==> src/rtl/mem_arbiter_pkg.sv <==
// Shared definitions for the memory-port arbiter.
//   arb_state_t : arbiter FSM states (IDLE -> ISSUE -> WAIT -> RESP).
//   REQ_CPU     : requester 0, the CPU (fetch/load/store).
//   REQ_LOADER  : requester 1, the program loader / debug port.
package mem_arbiter_pkg;

    typedef enum logic [1:0] {
        ARB_IDLE  = 2'd0,
        ARB_ISSUE = 2'd1,
        ARB_WAIT  = 2'd2,
        ARB_RESP  = 2'd3
    } arb_state_t;

    localparam logic REQ_CPU    = 1'b0;
    localparam logic REQ_LOADER = 1'b1;

endpackage

==> src/rtl/mem_arbiter_rr_picker.sv <==
// Combinational winner selection for the two-requester memory arbiter.
// Ports:
//   req0, req1  : pending requests from CPU and loader
//   last_grant  : requester granted most recently
//   valid       : at least one request pending
//   winner      : requester to grant when valid
// With FIXED_PRIO != 0 the CPU wins every tie; otherwise a tie goes to the
// requester that was not granted last. A lone requester always wins.
module rr_picker
    import mem_arbiter_pkg::*;
#(
    parameter int FIXED_PRIO = 0
) (
    input  logic req0,
    input  logic req1,
    input  logic last_grant,
    output logic valid,
    output logic winner
);

    always_comb begin
        valid  = req0 | req1;
        winner = REQ_CPU;
        if (req0 && req1) begin
            winner = (FIXED_PRIO != 0) ? REQ_CPU : ~last_grant;
        end else if (req1) begin
            winner = REQ_LOADER;
        end
    end

endmodule

==> src/rtl/mem_arbiter.sv <==
// Shares one memory port between the CPU (requester 0) and the program
// loader / debug port (requester 1) with a req/ack handshake. Exactly one
// access is in flight at a time; every output is registered.
// Ports:
//   clk, reset             : clock and synchronous active-high reset
//   req0/we0/addr0/wdata0  : CPU request (held until ack0)
//   ack0                   : one-cycle completion pulse to the CPU
//   req1/we1/addr1/wdata1  : loader request (held until ack1)
//   ack1                   : one-cycle completion pulse to the loader
//   rdata                  : read data, valid in the ack cycle, held until next read
//   grant_id               : requester owning the current or last access
//   busy                   : high whenever the FSM is not idle
//   mem_addr/mem_wdata     : address and write data to the memory
//   mem_write              : memory write strobe (one cycle, during ISSUE)
//   mem_rdata              : memory read data, valid MEM_LATENCY cycles after address
module mem_arbiter
    import mem_arbiter_pkg::*;
#(
    parameter int BITS_DATA   = 32,
    parameter int BITS_ADDR   = 16,
    parameter int MEM_LATENCY = 1,
    parameter int FIXED_PRIO  = 0
) (
    input  logic                 clk,
    input  logic                 reset,
    input  logic                 req0,
    input  logic                 we0,
    input  logic [BITS_ADDR-1:0] addr0,
    input  logic [BITS_DATA-1:0] wdata0,
    output logic                 ack0,
    input  logic                 req1,
    input  logic                 we1,
    input  logic [BITS_ADDR-1:0] addr1,
    input  logic [BITS_DATA-1:0] wdata1,
    output logic                 ack1,
    output logic [BITS_DATA-1:0] rdata,
    output logic                 grant_id,
    output logic                 busy,
    output logic [BITS_ADDR-1:0] mem_addr,
    output logic [BITS_DATA-1:0] mem_wdata,
    output logic                 mem_write,
    input  logic [BITS_DATA-1:0] mem_rdata
);

    // Counter only needs to hold MEM_LATENCY-1; keep at least one bit.
    localparam int CNT_W = (MEM_LATENCY > 1) ? $clog2(MEM_LATENCY) : 1;

    arb_state_t           state, state_next;
    logic [CNT_W-1:0]     cnt, cnt_next;
    logic                 last_grant, last_grant_next;
    logic                 is_write, is_write_next;
    logic                 ack0_next, ack1_next;
    logic [BITS_DATA-1:0] rdata_next;
    logic                 grant_id_next;
    logic                 busy_next;
    logic [BITS_ADDR-1:0] mem_addr_next;
    logic [BITS_DATA-1:0] mem_wdata_next;
    logic                 mem_write_next;

    logic pick_valid;
    logic pick_id;

    rr_picker #(
        .FIXED_PRIO (FIXED_PRIO)
    ) u_picker (
        .req0       (req0),
        .req1       (req1),
        .last_grant (last_grant),
        .valid      (pick_valid),
        .winner     (pick_id)
    );

    always_comb begin
        state_next      = state;
        cnt_next        = cnt;
        last_grant_next = last_grant;
        is_write_next   = is_write;
        grant_id_next   = grant_id;
        rdata_next      = rdata;
        mem_addr_next   = mem_addr;
        mem_wdata_next  = mem_wdata;
        // Strobe and acks are single-cycle pulses: low unless set below.
        mem_write_next  = 1'b0;
        ack0_next       = 1'b0;
        ack1_next       = 1'b0;

        unique case (state)
            ARB_IDLE: begin
                if (pick_valid) begin
                    state_next      = ARB_ISSUE;
                    grant_id_next   = pick_id;
                    last_grant_next = pick_id;
                    if (pick_id == REQ_LOADER) begin
                        mem_addr_next  = addr1;
                        mem_wdata_next = wdata1;
                        mem_write_next = we1;
                        is_write_next  = we1;
                    end else begin
                        mem_addr_next  = addr0;
                        mem_wdata_next = wdata0;
                        mem_write_next = we0;
                        is_write_next  = we0;
                    end
                end
            end
            ARB_ISSUE: begin
                cnt_next   = CNT_W'(MEM_LATENCY - 1);
                state_next = ARB_WAIT;
            end
            ARB_WAIT: begin
                if (cnt == '0) begin
                    // Writes leave the last read value on rdata.
                    if (!is_write) begin
                        rdata_next = mem_rdata;
                    end
                    ack0_next  = (grant_id == REQ_CPU);
                    ack1_next  = (grant_id == REQ_LOADER);
                    state_next = ARB_RESP;
                end else begin
                    cnt_next = cnt - 1'b1;
                end
            end
            ARB_RESP: begin
                state_next = ARB_IDLE;
            end
            default: begin
                state_next = ARB_IDLE;
            end
        endcase

        busy_next = (state_next != ARB_IDLE);
    end

    always_ff @(posedge clk) begin
        if (reset) begin
            state      <= ARB_IDLE;
            cnt        <= '0;
            // CPU wins the first tie after reset.
            last_grant <= REQ_LOADER;
            is_write   <= 1'b0;
            ack0       <= 1'b0;
            ack1       <= 1'b0;
            rdata      <= '0;
            grant_id   <= 1'b0;
            busy       <= 1'b0;
            mem_addr   <= '0;
            mem_wdata  <= '0;
            mem_write  <= 1'b0;
        end else begin
            state      <= state_next;
            cnt        <= cnt_next;
            last_grant <= last_grant_next;
            is_write   <= is_write_next;
            ack0       <= ack0_next;
            ack1       <= ack1_next;
            rdata      <= rdata_next;
            grant_id   <= grant_id_next;
            busy       <= busy_next;
            mem_addr   <= mem_addr_next;
            mem_wdata  <= mem_wdata_next;
            mem_write  <= mem_write_next;
        end
    end

endmodule

==> config.mk <==
export PLATFORM = ihp-sg13g2
export DESIGN_NAME = mem_arbiter
export DESIGN_NICKNAME = d
export VERILOG_FILES = /design/src/rtl/mem_arbiter_pkg.sv /design/src/rtl/mem_arbiter_rr_picker.sv /design/src/rtl/mem_arbiter.sv
export SDC_FILE = /design/constraint.sdc
export NUM_CORES = 1
export LEC_CHECK = 0
export ABC_AREA = 1
export BUFFER_PORTS_ARGS = -buffer_cell sg13g2_buf_4
export CELL_PAD_IN_SITES_DETAIL_PLACEMENT = 2
export CELL_PAD_IN_SITES_GLOBAL_PLACEMENT = 2
export CORE_MARGIN = 20
export CORE_UTILIZATION = 29
export DETAILED_ROUTE_END_ITERATION = 8
export PLACE_DENSITY = 0.87
export SETUP_SLACK_MARGIN = 0.05
export SKIP_CTS_REPAIR_TIMING = 1
export SLEW_MARGIN = 25
export SYNTH_ARGS = -nofsm -noshare
export SYNTH_HDL_FRONTEND = slang
export SYNTH_HIERARCHICAL = 1
export SYNTH_SLANG_ARGS = --single-unit
==> constraint.sdc <==
create_clock -name clk -period 1.3 [get_ports clk]
set_clock_uncertainty 0.05 [all_clocks]
set_input_delay 0.13 -clock clk [delete_from_list [all_inputs] [get_ports clk]]
set_output_delay 0.13 -clock clk [all_outputs]
set_load 0.01 [all_outputs]
==> results of run 1 <==
[stage by stage]
stage	util	worst slack, ps	hold WS, ps	power [W]	cell area [um2]
2_1_floorplan	-	417.1	222.6	0.005575	10140
3_3_place_gp	0.4171	163.7	223.8	0.006589	13370
3_5_place_dp	0.4173	67.09	232.5	0.006672	13380
4_1_cts	0.4419	74.72	-80.82	0.009470	14170
5_1_grt	0.4461	47.27	-8.047	0.009839	14300
6_report	0.4461	183.9	10.18	0.009364	14300
[critical path: cells and delay by family (launching register included)]
kind,cells,cell delay [ps]
AND/OR/NAND/NOR,4,230
buffers and inverters,4,430
AO/OA/AOI/OAI,1,100
flip-flops,1,190
[sequential cells by signal (all words and copies together) (netlist names)]
signal,count
last_grant,1
mem_wdata,32
mem_write,1
busy,1
mem_addr,16
state,2
ack0,1
grant_id,1
is_write,1
ack1,1
rdata,32
[cells in the final DEF (no fill, tap or decap), drive strengths merged]
cell,instances
nor2b,49
o21ai,2
nand2b,33
nor2,164
nor3,2
a21oi,3
nand2,230
xnor2,1
dlygate4sd3,6
buf,303
tiehi,89
nand3,4
inv,159
dfrbpq,89
[layer usage]
layer   global-route usage  wire [um]  up-vias
Metal5                   0          0        -
Metal4                   0         48        0
Metal3              0.1203      12340        8
Metal2              0.1838      14330     2100
Metal1                   -          -     2864
[logic make-up (layout without fill, tap and decap cells)]
| group | count (synthesis) | in the layout |
|---|---|---|
| XOR/XNOR | 1 | 1 |
| AO/OA/AOI/OAI | 5 | 5 |
| flip-flops | 89 | 89 |
| AND/OR/NAND/NOR | 482 | 482 |
| buffers and inverters | 191 | 468 |
| other | 1 | 89 |
[area by class of cell]
| cell class | instances | area (um2) | area share |
|---|---|---|---|
| Sequential cell | 89 | 4360 | 0.3048 |
| Multi-Input combinational cell | 488 | 3741 | 0.2616 |
| Tie cell | 89 | 645.9 | 0.04516 |
| Timing Repair Buffer | 292 | 3934 | 0.2750 |
| Clock inverter | 7 | 38.10 | 0.002664 |
| Clock buffer | 17 | 749.3 | 0.05239 |
| Inverter | 152 | 834.6 | 0.05835 |
[power groups by stage]
stage               Combinational, W  Sequential (W)  Clock, W
global route                 0.00244         0.00450   0.00290
CTS                          0.00220         0.00447   0.00281
finish                       0.00217         0.00446   0.00273
global placement             0.00211         0.00448         0
floorplan                    0.00104         0.00453         0
detailed placement           0.00217         0.00450         0
[worst paths after layout]
path,slack (ps),to,cells past startpoint
max,180,mem_addr[0],9
min,10,rdata[1],4
max reg2reg,180,mem_addr[0],9
min reg2reg,240,ack0,1
==> results.md, run 1 <==
* Status: finished with violations
* Violated checks: max-fanout violations
* NetSw at 0.002063 W
* Leakage Power at 1177 nW
* WP data arrival at 1240 ps
* Tap cells at 0
* Sequential Power Share at 0.476
* Worst-path cell chain: a21oi_2 -> buf_2 -> buf_2 -> buf_2 -> nand2_1 -> inv_1 -> nor2_1 -> nand2_1 -> nor2b_1
* Clock-pin slew on the worst setup and hold paths at 30 ps
* CTS root buf: buf_8
* Simple-Gate Fraction of Synth Area at 0.3870
* Placed cell count at 1,103
* Core box area at 0.03206 mm2
* Final setup fails at 0
* CTS Buffer Depth at 2
* Synth-to-Final Area Change at 50.58%
* Largest net degree at the start of global routing at 17
* Drt first pass iters at 4
* Crit path max-delay cell type: dfrbpq_1
* Crit end category: flip-flop
* Mux cell area share after synthesis at 0
* CP max FO at 8
* Largest family of logic cells by synthesized area: simple AND/OR/NAND/NOR gates
* Routability cong. at 0.5708
* Finished Layout Cells at 1,134
* Initial antenna violation count at 0
* Max Fclk at 896.0 MHz
* Relative slew slack at 0.9292
* Final hold vios at 0
* Setup_tns at 0 ps
* Final #Nets at 1,263
* Fraction of layout cells with a size suffix above 1 at 0.2328
* ANT cells at 0
* DR vias/cell at 4.384
* Most used cell, CP: buf_2
* Most area-consuming cells after synthesis: dfrbpq_1, nand2_1, nor2_1, inv_1, nor2b_1
* H-tree levels at 4
* FF+latch count, synth at 89
* Post-DRT Antenna Nets at 0
* Synth Flop Type: dfrbpq_1
* DR vias at 4,972
* # fillers at 2,239
* Worst skew pair latency at 290 ps
* DRT iter0 DRCs at 131
* Syn avg cell area at 12.35 um2
* Chip Height at 221.0 um
* Max-fanout violation count at 1
* PortBufs at 218
* Slew Limit Fails at 0
* Fin crit period at 1116 ps
* PwrDens at 654.7 mW/mm2
* Wirelength, routed at 26,710 um
* Clock sinks at 89
* Die W at 221.0 um
* Startpoint class of the critical path: flip-flop
* Final period util at 0.8585
* Initial Util at 0.2962
* Site Rows at 47
* # DRC at 0
* Net Sw Frac at 0.2204
* Worst Hold Class: input port to flip-flop
* Vias in the first global route at 5,688
* Slew @ Worst Pin at 177.4 ps
* RSZ-0062 raised after global routing: true
* Share of total power in combinational logic at 0.232
* Worst r2r src: last_grant
* Detailed-route wire length per cell at 23.55 um
* Worst Setup SP: last_grant
* Max-cap viol count at 0
* Commonest cells in the netlist: nand2_1, nor2_1, inv_1
* Req. time, crit path at 1430 ps
* CTS tree: built
* Synth unique cells at 20
* Worst stage delay on the critical path at 190 ps
* Yosys warning count at 4
* GRT Overall Usage at 0.07434
* Power share of the clock group at 0.292
* Gr ovfl total at 0
* I/O pin count at 219
* Xor/xnor share of the synthesized area at 0.001528
* Mapped Area at 0.009498 mm2
* Die area at 0.04883 mm2
* First-pass GRT wire length at 40,360 um
* CTS buffer count at 17
* Yosys top cell area share at 0.4590
* Mapped Cells at 769
* Area leader, netlist: dfrbpq_1
* Maximum VDD drop at 13.33 mV
* Detailed placement HPWL at 22,520 um
* Compound-Gate Fraction of Synth Area at 0.005349
* Count leader, synth: nand2_1
* Hold_sp: mem_rdata[1]
* Int Pwr at 0.007299 W
* Worst Setup Path Type: flip-flop to flip-flop
* Sequential share of the synthesized area at 0.4590
(Power assumes the default switching activity.)
==> inputs of run 2 (changes only) <==
--- a/config.mk
+++ b/config.mk
@@ -12,6 +12,7 @@
 export CORE_MARGIN = 20
 export CORE_UTILIZATION = 29
 export DETAILED_ROUTE_END_ITERATION = 8
+export GPL_TIMING_DRIVEN = 0
 export PLACE_DENSITY = 0.87
 export SETUP_SLACK_MARGIN = 0.05
 export SKIP_CTS_REPAIR_TIMING = 1
==> results.md, run 2 (synthesis gave the netlist of run 1 again) <==
* PortBufs at 217 (was 218)
* Worst skew pair latency at 300 ps (was 290 ps)
* Detailed-route wire length per cell at 25.81 um (was 23.55 um)
* Final setup fails at 0 (unchanged)
* PwrDens at 646.1 mW/mm2 (was 654.7 mW/mm2)
* Relative slew slack at 0.9051 (was 0.9292)
* Die area at 0.04883 mm2 (unchanged)
* WHS at 6.225 ps (was 10.18 ps)
* Flop-to-flop setup slack at 120 ps (was 180 ps)
* CTS Buffer Depth at 2 (unchanged)
* Detailed placement HPWL at 24,200 um (was 22,520 um)
* Wirelength, routed at 29,920 um (was 26,710 um)
* Fin crit period at 1182 ps (was 1116 ps)
* Gr ovfl total at 0 (unchanged)
* Die W at 221.0 um (unchanged)
* # fillers at 2,207 (was 2,239)
* CTS buffer count at 17 (unchanged)
* Clock-pin slew on the worst setup and hold paths at 30 ps (about the same)
* Worst Setup Path Type: flip-flop to flip-flop (unchanged)
* Synth-to-Final Area Change at 56.31% (was 50.58%)
* CTS root buf: buf_8 (unchanged)
* Cells on worst reg2reg path at 11 (was 9)
* Reg2reg end: mem_wdata[30] (was mem_addr[0])
* First-pass GRT wire length at 43,000 um (was 40,360 um)
* Drt first pass iters at 4 (unchanged)
* GRT Overall Usage at 0.08007 (was 0.07434)
* Vias in the first global route at 5,801 (was 5,688)
* Worst-path cell chain: a21oi_2 -> buf_8 -> buf_8 -> buf_8 -> buf_8 -> buf_8 -> buf_4 -> nor2_1 -> nor2_2 -> nand2_1 -> nor2b_1 (was a21oi_2 -> buf_2 -> buf_2 -> buf_2 -> nand2_1 -> inv_1 -> nor2_1 -> nand2_1 -> nor2b_1)
* Power share of the clock group at 0.289 (was 0.292)
* Clock sinks at 89 (unchanged)
* Instance count on the critical path at 11 (was 9)
* Worst Setup SP: last_grant (unchanged)
* Status: finished with violations (unchanged)
* Slew Limit Fails at 0 (unchanged)
* Int Pwr at 0.007413 W (was 0.007299 W)
* Crit end category: flip-flop (unchanged)
* CP max FO at 8 (unchanged)
* Most common cell after layout, fill and taps aside: buf_4 (was nand2_1)
* CTS tree: built (unchanged)
* Sequential Power Share at 0.465 (was 0.476)
* Post-route cell area at 0.01485 mm2 (was 0.01430 mm2)
* ANT cells at 0 (unchanged)
* Most used cell, CP: buf_8 (was buf_2)
* Final hold vios at 0 (unchanged)
* Placed inst area at 0.01356 mm2 (was 0.01338 mm2)
* Largest regs: mem_wdata (32), rdata (32), mem_addr (16) (unchanged)
* Chip Height at 221.0 um (unchanged)
* Worst Path Buf+Inv at 6 (was 4)
* Fraction of layout cells with a size suffix above 1 at 0.2640 (was 0.2328)
* DRT iter0 DRCs at 161 (was 131)
* Crit path max-delay cell type: dfrbpq_2 (was dfrbpq_1)
* Leakage Power at 1158 nW (was 1177 nW)
* Maximum VDD drop at 23.03 mV (was 13.33 mV)
* Final #Nets at 1,288 (was 1,263)
* Slew @ Worst Pin at 238.0 ps (was 177.4 ps)
* Initial antenna violation count at 0 (unchanged)
* Initial Util at 0.2962 (unchanged)
* # DRC at 0 (unchanged)
* Max-fanout violation count at 1 (unchanged)
* Routability cong. at 0.5697 (was 0.5708)
* Worst Setup EP: mem_wdata[30] (was mem_addr[0])
* Share of total power in combinational logic at 0.246 (was 0.232)
* DR vias/cell at 4.538 (was 4.384)
* Worst r2r src: last_grant (unchanged)
* Site Rows at 47 (unchanged)
* Req. time, crit path at 1430 ps (about the same)
* H-tree levels at 4 (unchanged)
* DR vias at 5,260 (was 4,972)
* WP data arrival at 1310 ps (was 1240 ps)
* Largest net degree at the start of global routing at 17 (unchanged)
* Final period util at 0.9089 (was 0.8585)
* Max Fclk at 846.3 MHz (was 896.0 MHz)
* Tap cells at 0 (unchanged)
* Critical path's top delay family: buffers and inverters (unchanged)
* NetSw at 0.002179 W (was 0.002063 W)
* Max-cap viol count at 0 (unchanged)
* RSZ-0062 raised after global routing: true (unchanged)
* Core box area at 0.03206 mm2 (unchanged)
* Worst stage delay on the critical path at 190 ps (about the same)
* Startpoint class of the critical path: flip-flop (unchanged)
* Violated checks: max-fanout violations (unchanged)
* Net Sw Frac at 0.2272 (was 0.2204)
* Post-DRT Antenna Nets at 0 (unchanged)
* Worst Hold Class: input port to flip-flop (unchanged)
* Most frequent cells in the layout: buf_4, nand2_1, nor2_1 (was nand2_1, buf_4, nor2_1)
* I/O pin count at 219 (unchanged)
-- run 2: changes by cell type in the layout (fill, tap and decap cells not counted), sizes merged --
cell and delta:
dlygate4sd3 +16, buf +9
-- run 2: worst min-delay path by stage --
stage          slack, ps  cells after the start         to     start
3_3_place_gp         240                      1       ack0  grant_id
6_report               6                      4  mem_write     reset
2_1_floorplan        220                      2       busy     reset
3_5_place_dp         240                      1       ack0  grant_id
4_1_cts              -60                      2   grant_id     reset
5_1_grt                3                      4  mem_write     reset
-- run 2: power groups by stage --
stage               Combinational, W  Clock [W]  Sequential (W)
floorplan                    0.00104          0         0.00453
global placement             0.00215          0         0.00447
detailed placement           0.00229          0         0.00449
CTS                          0.00230    0.00284         0.00446
global route                 0.00265    0.00296         0.00449
finish                       0.00236    0.00277         0.00446
-- run 2: worst reg2reg max path, stage delays in order, from the launching register on --
cell	delay, ps
dfrbpq_2	190
a21oi_2	70
buf_8	80
buf_8	80
buf_8	80
buf_8	80
buf_8	80
buf_4	100
nor2_1	80
nor2_2	50
nand2_1	30
nor2b_1	90
-- run 2: area by class of cell --
type,count,area (um2),share of cell area
clock inverter,7,38.10,0.002566
clock buffer,17,749.3,0.05047
buffer,39,564.3,0.03801
timing repair buffer,278,3890,0.2620
sequential,89,4364,0.2939
inverter,152,836.4,0.05634
tie,89,645.9,0.04350
multi-input combinational,488,3759,0.2532
-- run 2: routing by layer --
layer   track usage  wire length [um]  vias up
Metal1            -                 -     2923
Metal2       0.2003             16260     2297
Metal3       0.1271             13220       38
Metal4    0.0009090               434        2
Metal5            0                 5        -
-- run 2: metrics by stage --
step | TNS [ps] | cells | power, W | utilization | worst slack, ps
2_1_floorplan | 0 | 857 | 0.005575 | - | 417.1
3_3_place_gp | 0 | 1074 | 0.006615 | 0.4144 | 203.0
3_5_place_dp | -11180 | 1111 | 0.006776 | 0.4228 | -452.3
4_1_cts | -9937 | 1135 | 0.009595 | 0.4473 | -432.7
5_1_grt | 0 | 1159 | 0.01009 | 0.4630 | 38.75
6_report | 0 | 1159 | 0.009593 | 0.4630 | 118.4
==> inputs of run 3 (changes only) <==
--- a/config.mk
+++ b/config.mk
@@ -9,6 +9,7 @@
 export BUFFER_PORTS_ARGS = -buffer_cell sg13g2_buf_4
 export CELL_PAD_IN_SITES_DETAIL_PLACEMENT = 2
 export CELL_PAD_IN_SITES_GLOBAL_PLACEMENT = 2
+export CORE_ASPECT_RATIO = 1.75
 export CORE_MARGIN = 20
 export CORE_UTILIZATION = 29
 export DETAILED_ROUTE_END_ITERATION = 8
==> results.md, run 3 (synthesis gave the netlist of run 1 again) <==
* Status: finished with violations (unchanged)
* Violated checks: negative hold slack, max-fanout violations (was max-fanout violations)
* Worst Setup Path Type: flip-flop to flip-flop (unchanged)
* Die area at 0.04940 mm2 (was 0.04883 mm2)
* Detailed-route wire length per cell at 25.31 um (was 25.81 um)
* WHS at -4.332 ps (was 6.225 ps)
* Synth-to-Final Area Change at 56.66% (was 56.31%)
* Tap cells at 0 (unchanged)
* Cell count of the worst hold path at 4 (unchanged)
* Placed cell count at 1,111 (unchanged)
* Post-layout util at 0.4658 (was 0.4630)
* Slew @ Worst Pin at 225.4 ps (was 238.0 ps)
* Worst Hold Class: input port to flip-flop (unchanged)
* Vias in the first global route at 5,695 (was 5,801)
* Worst r2r src: state[1] (was last_grant)
* Die W at 176.8 um (was 221.0 um)
* Core box area at 0.03195 mm2 (was 0.03206 mm2)
* # fillers at 2,212 (was 2,207)
* Slew Limit Fails at 0 (unchanged)
* DRT iter0 DRCs at 143 (was 161)
* Chip Height at 279.4 um (was 221.0 um)
* Gr ovfl total at 0 (unchanged)
* Initial antenna violation count at 0 (unchanged)
* Leakage Power at 1143 nW (was 1158 nW)
* Detailed placement HPWL at 24,040 um (was 24,200 um)
* Sequential Power Share at 0.464 (was 0.465)
* Max-cap viol count at 0 (unchanged)
* Drt first pass iters at 4 (unchanged)
* CTS tree: built (unchanged)
* H-tree levels at 4 (unchanged)
* CTS buffer count at 17 (unchanged)
* # DRC at 0 (unchanged)
* Multi-input logic area at 0.003759 mm2 (unchanged)
* Power share of the clock group at 0.290 (was 0.289)
* Startpoint class of the critical path: flip-flop (unchanged)
* Worst skew pair latency at 300 ps (about the same)
* PortBufs at 217 (unchanged)
* Fin crit period at 1198 ps (was 1182 ps)
* RSZ-0062 raised after global routing: false (was true)
* Site Rows at 62 (was 47)
* Max-fanout violation count at 1 (unchanged)
* CTS Buffer Depth at 2 (unchanged)
* ANT cells at 0 (unchanged)
* WP data arrival at 1320 ps (was 1310 ps)
* Area occupied by registers at 0.004364 mm2 (unchanged)
* PwrDens at 645.5 mW/mm2 (was 646.1 mW/mm2)
* Relative slew slack at 0.9101 (was 0.9051)
* Net Sw Frac at 0.2271 (was 0.2272)
* Post-DRT Antenna Nets at 0 (unchanged)
* Largest net degree at the start of global routing at 17 (unchanged)
* GRT Overall Usage at 0.07846 (was 0.08007)
* Most common cell after layout, fill and taps aside: buf_4 (unchanged)
* Cells on worst reg2reg path at 9 (was 11)
* Finished Layout Cells at 1,160 (was 1,159)
* First-pass GRT wire length at 41,870 um (was 43,000 um)
* I/O pin count at 219 (unchanged)
* CTS root buf: buf_8 (unchanged)
* Overall Power at 0.009605 W (was 0.009593 W)
* DR vias/cell at 4.503 (was 4.538)
* Int Pwr at 0.007422 W (was 0.007413 W)
* Maximum VDD drop at 18.17 mV (was 23.03 mV)
* Reg2reg end: rdata[7] (was mem_wdata[30])
* Clock sinks at 89 (unchanged)
* Most frequent cells in the layout: buf_4, nand2_1, nor2_1 (unchanged)
* Fraction of layout cells with a size suffix above 1 at 0.2621 (was 0.2640)
* Final setup fails at 0 (unchanged)
* Final hold vios at 1 (was 0)
* CP max FO at 8 (unchanged)
* Flop-to-flop setup slack at 100 ps (was 120 ps)
* Clock-pin slew on the worst setup and hold paths at 30 ps (about the same)
* Hold_sp: reset (unchanged)
* DR vias at 5,224 (was 5,260)
* Final period util at 0.9216 (was 0.9089)
* NetSw at 0.002181 W (was 0.002179 W)
* Final #Nets at 1,289 (was 1,288)
* Routability cong. at 0.5630 (was 0.5697)
* Max Fclk at 834.6 MHz (was 846.3 MHz)
* Hold EP: mem_write (unchanged)
* Req. time, crit path at 1430 ps (about the same)
* Largest regs: mem_wdata (32), rdata (32), mem_addr (16) (unchanged)
* Share of total power in combinational logic at 0.246 (about the same)
* Initial Util at 0.2973 (was 0.2962)
* Crit end category: flip-flop (unchanged)
* Wirelength, routed at 29,360 um (was 29,920 um)
run 3: cell types whose count changed in the layout (fill, tap and decap cells not counted), sizes merged:
cell / delta
buf: +1
run 3: per-layer routing:
metal | GRT usage | wire length (um) | up-vias
Metal5 | 0 | 0 | -
Metal4 | 0 | 234 | 0
Metal3 | 0.1116 | 11690 | 20
Metal1 | - | - | 2916
Metal2 | 0.2145 | 17440 | 2288
run 3: layout make-up:
class                   instances  area share
tie cells                      89     0.04341
multi-input cells             488      0.2527
clock buffers                  17     0.05036
repair buffers                279      0.2637
flip-flops and latches         89      0.2933
clock inverters                 7    0.002561
plain buffers                  39     0.03792
inverters                     152     0.05609
run 3: how the worst max path moves through the flow:
stage,startpoint,end,cells after the start
final,state[1],rdata[7],9
after global routing,state[1],rdata[7],9
after CTS,last_grant,mem_addr[1],11
after detailed placement,req1,mem_addr[1],13
after global placement,req1,mem_addr[1],10
after floorplan,last_grant,mem_addr[0],8
run 3: power by group through the flow:
stage	combinational, W	sequential [W]	clock, W
2_1_floorplan	0.00104	0.00453	0
3_3_place_gp	0.00214	0.00447	0
3_5_place_dp	0.00228	0.00448	0
4_1_cts	0.00229	0.00445	0.00285
5_1_grt	0.00263	0.00448	0.00295
6_report	0.00236	0.00445	0.00279
run 3: per-stage QoR:
step	worst slack (ps)	TNS (ps)	instance area (um2)
after global routing	11.47	0	14880
after detailed placement	-489.9	-10510	13560
after floorplan	417.1	0	10140
final	101.9	0	14880
after CTS	-449.3	-9143	14340
after global placement	225.7	0	13290
run 3: worst max-delay path, cell delays in order, from the launching register on:
cell and delay, ps:
dfrbpq_2 200, inv_1 70, nor3_2 100, buf_8 100, buf_4 120, buf_8 90
buf_2 120, nand2b_1 90, nand2_1 70, nor2_1 70
